$ cat config.mk
export PLATFORM = ihp-sg13g2
export DESIGN_NAME = pci_reset_sequencer
export DESIGN_NICKNAME = d
export VERILOG_FILES = /design/src/rtl/pci_blue_pkg.sv /design/src/rtl/pci_reset_pulse_stretcher.sv /design/src/rtl/pci_reset_sequencer.sv
export SDC_FILE = /design/constraint.sdc
export NUM_CORES = 1
export LEC_CHECK = 0
export BUFFER_PORTS_ARGS = -buffer_cell sg13g2_buf_2
export CAP_MARGIN = 5
export CORE_UTILIZATION = 40
export DETAILED_ROUTE_END_ITERATION = 16
export PLACE_DENSITY = 0.62
export SETUP_SLACK_MARGIN = 0.5
export SLEW_MARGIN = 20
export SYNTH_ARGS = -nofsm -noshare
export SYNTH_HDL_FRONTEND = slang
export SYNTH_SLANG_ARGS = --single-unit
$ cat constraint.sdc
create_clock -name pci_clk -period 1.5 [get_ports pci_clk]
set_input_delay 0.075 -clock pci_clk [delete_from_list [all_inputs] [get_ports pci_clk]]
set_output_delay 0.075 -clock pci_clk [all_outputs]
set_load 0.01 [all_outputs]
$ cat src/rtl/pci_blue_pkg.sv
// Shared pci_blue constants: reset-sequencer state encodings and parameter defaults.
package pci_blue_pkg;

    typedef enum logic [2:0] {
        ST_HOLD       = 3'd0,
        ST_WAIT_LOCK  = 3'd1,
        ST_STRETCH    = 3'd2,
        ST_STAGGER    = 3'd3,
        ST_RUN        = 3'd4,
        ST_HOST_DRIVE = 3'd5
    } seq_state_t;

    localparam int DEF_NUM_DOMAINS       = 4;
    localparam int DEF_STRETCH_CYCLES    = 16;
    localparam int DEF_STAGGER_CYCLES    = 2;
    localparam int DEF_LOCK_TIMEOUT      = 1024;
    localparam int DEF_HOST_RESET_CYCLES = 32;

    function automatic int max_of4(input int a, input int b, input int c, input int d);
        int m;
        m = a;
        if (b > m) m = b;
        if (c > m) m = c;
        if (d > m) m = d;
        return m;
    endfunction

endpackage

$ cat src/rtl/pci_reset_pulse_stretcher.sv
// Per-domain soft-reset stretcher: keeps one domain in reset for STRETCH_CYCLES
// after the most recent request accepted while the sequencer is running.
module pci_reset_pulse_stretcher
    import pci_blue_pkg::*;
#(
    parameter int STRETCH_CYCLES = DEF_STRETCH_CYCLES
) (
    input  logic pci_clk,
    input  logic pci_reset_l,
    input  logic run,
    input  logic req,
    output logic active_next
);
    localparam int CW = $clog2(STRETCH_CYCLES + 1);
    localparam logic [CW-1:0] LOAD = CW'(STRETCH_CYCLES);
    localparam logic [CW-1:0] ONE  = CW'(1);

    logic [CW-1:0] remaining;
    logic [CW-1:0] remaining_next;

    // active_next lets the sequencer register the domain output on the same edge as the load
    always_comb begin
        remaining_next = remaining;
        if (!run) begin
            remaining_next = '0;
        end else if (req) begin
            remaining_next = LOAD;
        end else if (remaining != '0) begin
            remaining_next = remaining - ONE;
        end
        active_next = (remaining_next != '0);
    end

    always_ff @(posedge pci_clk) begin
        if (!pci_reset_l) begin
            remaining <= '0;
        end else begin
            remaining <= remaining_next;
        end
    end

endmodule

$ cat src/rtl/pci_reset_sequencer.sv
// PCI reset sequencer: synchronises the pad reset, waits for PLL lock, stretches,
// then releases internal reset domains one by one; can also drive PCI reset as host.
module pci_reset_sequencer
    import pci_blue_pkg::*;
#(
    parameter int NUM_DOMAINS       = DEF_NUM_DOMAINS,
    parameter int STRETCH_CYCLES    = DEF_STRETCH_CYCLES,
    parameter int STAGGER_CYCLES    = DEF_STAGGER_CYCLES,
    parameter int LOCK_TIMEOUT      = DEF_LOCK_TIMEOUT,
    parameter int HOST_RESET_CYCLES = DEF_HOST_RESET_CYCLES
) (
    input  logic                   pci_clk,
    input  logic                   pci_reset_l,
    input  logic                   pci_reset_raw,
    input  logic                   pci_pll_locked,
    input  logic                   pci_pll_bypass,
    input  logic                   host_reset_req,
    input  logic [NUM_DOMAINS-1:0] sw_reset_req,
    output logic [NUM_DOMAINS-1:0] domain_reset_l,
    output logic                   pci_reset_out_oe_comb,
    output logic [2:0]             seq_state,
    output logic                   lock_timeout_err
);
    localparam int CNT_MAX = max_of4(STRETCH_CYCLES, STAGGER_CYCLES, LOCK_TIMEOUT, HOST_RESET_CYCLES);
    localparam int CNT_W   = $clog2(CNT_MAX + 1);
    localparam int IDX_W   = (NUM_DOMAINS > 1) ? $clog2(NUM_DOMAINS) : 1;

    localparam logic [CNT_W-1:0] STRETCH_LAST = CNT_W'(STRETCH_CYCLES - 1);
    localparam logic [CNT_W-1:0] STAGGER_LAST = CNT_W'(STAGGER_CYCLES - 1);
    localparam logic [CNT_W-1:0] LOCK_LAST    = CNT_W'(LOCK_TIMEOUT - 1);
    localparam logic [CNT_W-1:0] HOST_LAST    = CNT_W'(HOST_RESET_CYCLES - 1);
    localparam logic [CNT_W-1:0] CNT_ONE      = CNT_W'(1);
    localparam logic [IDX_W-1:0] IDX_LAST     = IDX_W'(NUM_DOMAINS - 1);
    localparam logic [IDX_W-1:0] IDX_ONE      = IDX_W'(1);

    logic                   raw_meta;
    logic                   raw_sync;
    seq_state_t             state;
    seq_state_t             state_next;
    logic [CNT_W-1:0]       cnt;
    logic [CNT_W-1:0]       cnt_next;
    logic [IDX_W-1:0]       idx;
    logic [IDX_W-1:0]       idx_next;
    logic                   err_set;
    logic                   lock_ok;
    logic                   go_hold;
    logic                   in_run;
    logic [NUM_DOMAINS-1:0] soft_active;
    logic [NUM_DOMAINS-1:0] domain_next;

    // Once the lock wait has timed out we run unlocked, so lock loss no longer aborts
    assign lock_ok   = pci_pll_locked | pci_pll_bypass | lock_timeout_err;
    assign go_hold   = raw_sync | ~lock_ok;
    assign in_run    = (state == ST_RUN);
    assign seq_state = state;

    for (genvar i = 0; i < NUM_DOMAINS; i++) begin : g_stretch
        pci_reset_pulse_stretcher #(
            .STRETCH_CYCLES(STRETCH_CYCLES)
        ) u_stretch (
            .pci_clk    (pci_clk),
            .pci_reset_l(pci_reset_l),
            .run        (in_run),
            .req        (sw_reset_req[i]),
            .active_next(soft_active[i])
        );
    end

    always_comb begin
        state_next = state;
        cnt_next   = cnt;
        idx_next   = idx;
        err_set    = 1'b0;
        case (state)
            ST_HOLD: begin
                if (!raw_sync) begin
                    state_next = ST_WAIT_LOCK;
                    cnt_next   = '0;
                end
            end
            ST_WAIT_LOCK: begin
                if (raw_sync) begin
                    state_next = ST_HOLD;
                end else if (pci_pll_locked || pci_pll_bypass) begin
                    state_next = ST_STRETCH;
                    cnt_next   = '0;
                end else if (cnt == LOCK_LAST) begin
                    err_set    = 1'b1;
                    state_next = ST_STRETCH;
                    cnt_next   = '0;
                end else begin
                    cnt_next = cnt + CNT_ONE;
                end
            end
            ST_STRETCH: begin
                if (go_hold) begin
                    state_next = ST_HOLD;
                end else if (cnt == STRETCH_LAST) begin
                    state_next = ST_STAGGER;
                    cnt_next   = '0;
                    idx_next   = '0;
                end else begin
                    cnt_next = cnt + CNT_ONE;
                end
            end
            ST_STAGGER: begin
                if (go_hold) begin
                    state_next = ST_HOLD;
                end else if (idx == IDX_LAST) begin
                    state_next = ST_RUN;
                end else if (cnt == STAGGER_LAST) begin
                    idx_next = idx + IDX_ONE;
                    cnt_next = '0;
                end else begin
                    cnt_next = cnt + CNT_ONE;
                end
            end
            ST_RUN: begin
                if (go_hold) begin
                    state_next = ST_HOLD;
                end else if (host_reset_req) begin
                    state_next = ST_HOST_DRIVE;
                    cnt_next   = '0;
                end
            end
            ST_HOST_DRIVE: begin
                if (cnt == HOST_LAST) begin
                    state_next = ST_HOLD;
                end else begin
                    cnt_next = cnt + CNT_ONE;
                end
            end
            default: begin
                state_next = ST_HOLD;
            end
        endcase
    end

    // Domain levels follow the next state so every release and abort is registered on the same edge
    always_comb begin
        domain_next = '0;
        case (state_next)
            ST_STAGGER: begin
                for (int i = 0; i < NUM_DOMAINS; i++) begin
                    domain_next[i] = (IDX_W'(i) <= idx_next);
                end
            end
            ST_RUN: begin
                domain_next = ~soft_active;
            end
            default: begin
                domain_next = '0;
            end
        endcase
    end

    always_ff @(posedge pci_clk) begin
        if (!pci_reset_l) begin
            raw_meta              <= 1'b0;
            raw_sync              <= 1'b0;
            state                 <= ST_HOLD;
            cnt                   <= '0;
            idx                   <= '0;
            domain_reset_l        <= '0;
            pci_reset_out_oe_comb <= 1'b0;
            lock_timeout_err      <= 1'b0;
        end else begin
            raw_meta              <= pci_reset_raw;
            raw_sync              <= raw_meta;
            state                 <= state_next;
            cnt                   <= cnt_next;
            idx                   <= idx_next;
            domain_reset_l        <= domain_next;
            pci_reset_out_oe_comb <= (state_next == ST_HOST_DRIVE);
            lock_timeout_err      <= lock_timeout_err | err_set;
        end
    end

endmodule

==> results.txt <==
The final cycle utilization of the critical path is 86.1%. The final weighted congestion of routability-driven global placement is about 0.47. Max-cap violations in this run came to 0. The leakage dissipation came out at 314 nW. The number of buffers and inverters on the critical path is 2.

The repair_antennas step left the layout with diodes totalling 0. The Metal2 capacity usage during global routing came out at 14.4%. The layout net count came out at 389. For this run, the top clock speed supported by timing is 0.775 GHz. TritonCTS built the clock tree. The unique cell type count in the Yosys netlist came out at 31.

The max-slew violation count is 0. The most common cell after layout, fill and taps aside is tiehi. The maximum count of clock buffers along a single path came out at 2.

The Metal4 global-route usage is 0%. The worst hold path terminates at cnt[0]. The arrival time at the worst endpoint is 1.39 ns.

For this run, design rule violations remaining after detail routing come to 0. In the layout the commonest cells are tiehi (44), buf_1 (35), nor2_1 (33), dfrbpq_1 (33), buf_2 (32). The number of max-fanout violations in the final report is 0. The mapped netlist covers 4210 sq um.

Across every metal layer, demand over resource in global routing totals 5.54%. In this run the worst path has a maximum fanout of 3. Entering global routing, the biggest net connects 9 pins. The initial antenna violation count came to 0. Across the VDD grid, the largest voltage drop is 4.38 mV.

The worst setup path is captured at a flip-flop. The required time of the critical path came out at approximately 1.6 ns. For the pin with the worst max-slew slack, the measured transition is approximately 0.22 ns. For this configuration, the core starts out at a cell density of 41.9%. The number of endpoints failing setup at the final stage is 0. The endpoint of the worst-slack reg-to-reg timing path is domain_reset_l[3]. The clock skew is 0.0104 ns. The overall die area came out at 18900 sq um. The delay of the slowest critical-path stage is 0.20 ns.

The hold path startpoint is pci_reset_l. CTS saw 44 sinks. Along the worst hold path, the cell count comes to 2.

In this run the power density over the cells is 430 nW/um^2. The run finished with clean final reports. The H-tree level count is 3. The start-to-end type of the worst setup path is flip-flop to flip-flop.

Among the stages of the critical path, the cell type that occurs most often is o21ai_1. Relative to the synthesized area, the layout overhead comes to 27.2%. The number of nets with antenna violations after detailed routing is 0. The total wire length came out at 7510 microns.

From left edge to right edge, the die measures 138 microns. The via count of the first global-routing pass is about 2100. The buffer cell driving the clock tree root is buf_4. In this run the critical register-to-register path is launched from cnt[7]. After detailed routing, the average wire length per cell comes to 19.5 microns.

The number of tap cells added at floorplan came out at 0. The core footprint came out at approximately 10000 sq um. The number of instances in the synthesized netlist is 262. At the later pin of the worst-skew pair, clock insertion delay measures 0.24 ns. The count of buffers from port buffering came out at 18. The HPWL reported at the end of detailed placement came out at ~5000 microns.

The first-pass iteration count of the detailed router is 4. Setup repair after global routing could not meet its margin everywhere. The initial detailed-routing violation count came out at 127. The tightest hold path in the finished design has a slack of 0.0409 ns.

The clock input transition at the sequential cells of the worst setup and hold paths came out at 0.05 ns. The routed layout has 2128 vias. The aggregate negative setup slack is 0 ns. The layer with the highest usage after global routing is Metal2. The total clock buffers created by CTS came out at 9.

Measured in cells, the most critical reg-to-reg path has a length of 8. The first global-routing pass estimated about 12000 microns of wire. In the synthesized netlist the dominant register cell turns out to be dfrbpq_1. Global routing finished with a remaining overflow of 0. The hold violation total from the final report came out at 0. The path class of the tightest hold or removal check is primary input to flip-flop. In the routed layout, each cell is associated on average with a via count of between 5 and 6. The cell family contributing the most delay on the critical path is simple AND/OR/NAND/NOR gates. The number of synthesis warnings is 1. Synthesis inferred 44 register bits. Traced cell by cell, the critical path runs through nor4_2 -> buf_2 -> nand4_1 -> buf_1 -> or4_1 -> o21ai_1 -> nand2b_2 -> o21ai_1. Subtracting the final worst setup slack from the clock period gives 1.29 ns.

In the final layout, the share of cells above drive strength 1 is 20.6%. For this run, the register share of the synthesized area comes to between 50 and 60%. Global routing consumed, on the Metal3 layer, 8.48% of the routing resources.

For this design the top-level I/O count stands at 19. The worst slew margin relative to its limit came out at 91.1%. The row count is 26.

The flop-to-flop setup slack is around 0.21 ns. The worst setup path is launched from a flip-flop. The average cell area after synthesis is between 15 and 20 sq um. The floorplan step set the die height to approximately 140 microns. The master of the slowest instance on the critical path is dfrbpq_2.
cell families after synthesis:
| group | synth area share (%) |
|---|---|
| and+or+nand+nor | 30.3 |
| AOI/OAI and AO/OA | 12.7 |
| DFF | 51.2 |
| buffers and inverters | 3.92 |
| xor gates and xnor gates | 1.72 |
| other | 0.172 |
cells in the mapped netlist (2+ instances only):
library cell | n | share of area [%]
and3_1 | 3 | 0.91
or4_1 | 4 | 1.4
and2_1 | 11 | 2.4
dfrbpq_1 | 44 | 51
or2_1 | 4 | 0.86
a221oi_1 | 2 | 0.69
nor2_1 | 36 | 6.2
o21ai_1 | 21 | 4.5
a22oi_1 | 3 | 0.77
xor2_1 | 4 | 1.4
nor3_1 | 8 | 1.7
nand2b_2 | 2 | 0.69
nand3_1 | 7 | 1.5
inv_1 | 10 | 1.3
or3_1 | 8 | 2.4
nand2b_1 | 16 | 3.4
nand2_1 | 15 | 2.6
nor4_1 | 2 | 0.52
a21oi_1 | 28 | 6.0
nand4_1 | 8 | 2.1
nor2b_1 | 10 | 2.2
buf_1 | 3 | 0.52
buf_2 | 2 | 0.43
nand3b_1 | 2 | 0.60
buf_8 | 3 | 1.7
sequential cells by signal (all words and copies together) (netlist names):
name / count
lock_timeout_err: 1
g_stretch.u_stretch.remaining: 20
pci_reset_out_oe_comb: 1
seq_state: 3
domain_reset_l: 4
cnt: 11
idx: 2
raw_meta: 1
raw_sync: 1
per-layer routing:
metal / vias up / wire length, microns
Metal5: - / 16
Metal4: 2 / 200
Metal3: 53 / 3090
Metal2: 936 / 4200
Metal1: 1137 / -
what timing repair did:
action / CTS / global route
setup endpoints to repair: 41 / 38
endpoints found under the hold margin: 3 / 1
pin swaps: 24 / 17
gates cloned: 0 / 0
hold buffers: 3 / 1
resized for setup: 28 / 11
setup buffers: 28 / 9
worst max-delay path by stage:
stage	slack (ns)	depth (start not counted)	from	to
6_report	0.21	8	cnt[7]	domain_reset_l[3]
5_1_grt	0.11	8	cnt[7]	domain_reset_l[3]
4_1_cts	0.21	7	lock_timeout_err	cnt[6]
3_5_place_dp	0.07	8	cnt[8]	cnt[3]
3_3_place_gp	0.11	7	cnt[0]	domain_reset_l[3]
2_1_floorplan	0.26	8	seq_state[0]	cnt[8]
area by class of cell:
type,count,area (sq um)
inverter,10,54.4
fill,590,4690
sequential,44,2180
tie,44,319
timing repair buffer,71,659
clock inverter,4,21.8
clock buffer,12,152
multi-input combinational,199,1970
report_power, final:
part / switching, W / internal [W]
Sequential: 0.00000657 / 0.00160
Combinational: 0.0000914 / 0.0000744
Clock: 0.000284 / 0.000251
Total: 0.000382 / 0.00192
metrics by stage:
| stage | instances | power, W | util (%) | area, sq um | setup slack [ns] |
|---|---|---|---|---|---|
| 6_report | 384 | 0.00230 | 53.3 | 5350 | 0.209 |
| 5_1_grt | 384 | 0.00238 | 53.3 | 5350 | 0.114 |
| 4_1_cts | 374 | 0.00231 | 52.0 | 5220 | 0.214 |
| 3_5_place_dp | 327 | 0.00175 | 46.6 | 4680 | 0.0664 |
| 3_3_place_gp | 327 | 0.00175 | 46.6 | 4680 | 0.108 |
| 2_1_floorplan | 305 | 0.00172 | - | 4540 | 0.262 |
Power figures use the tool's default switching activity.
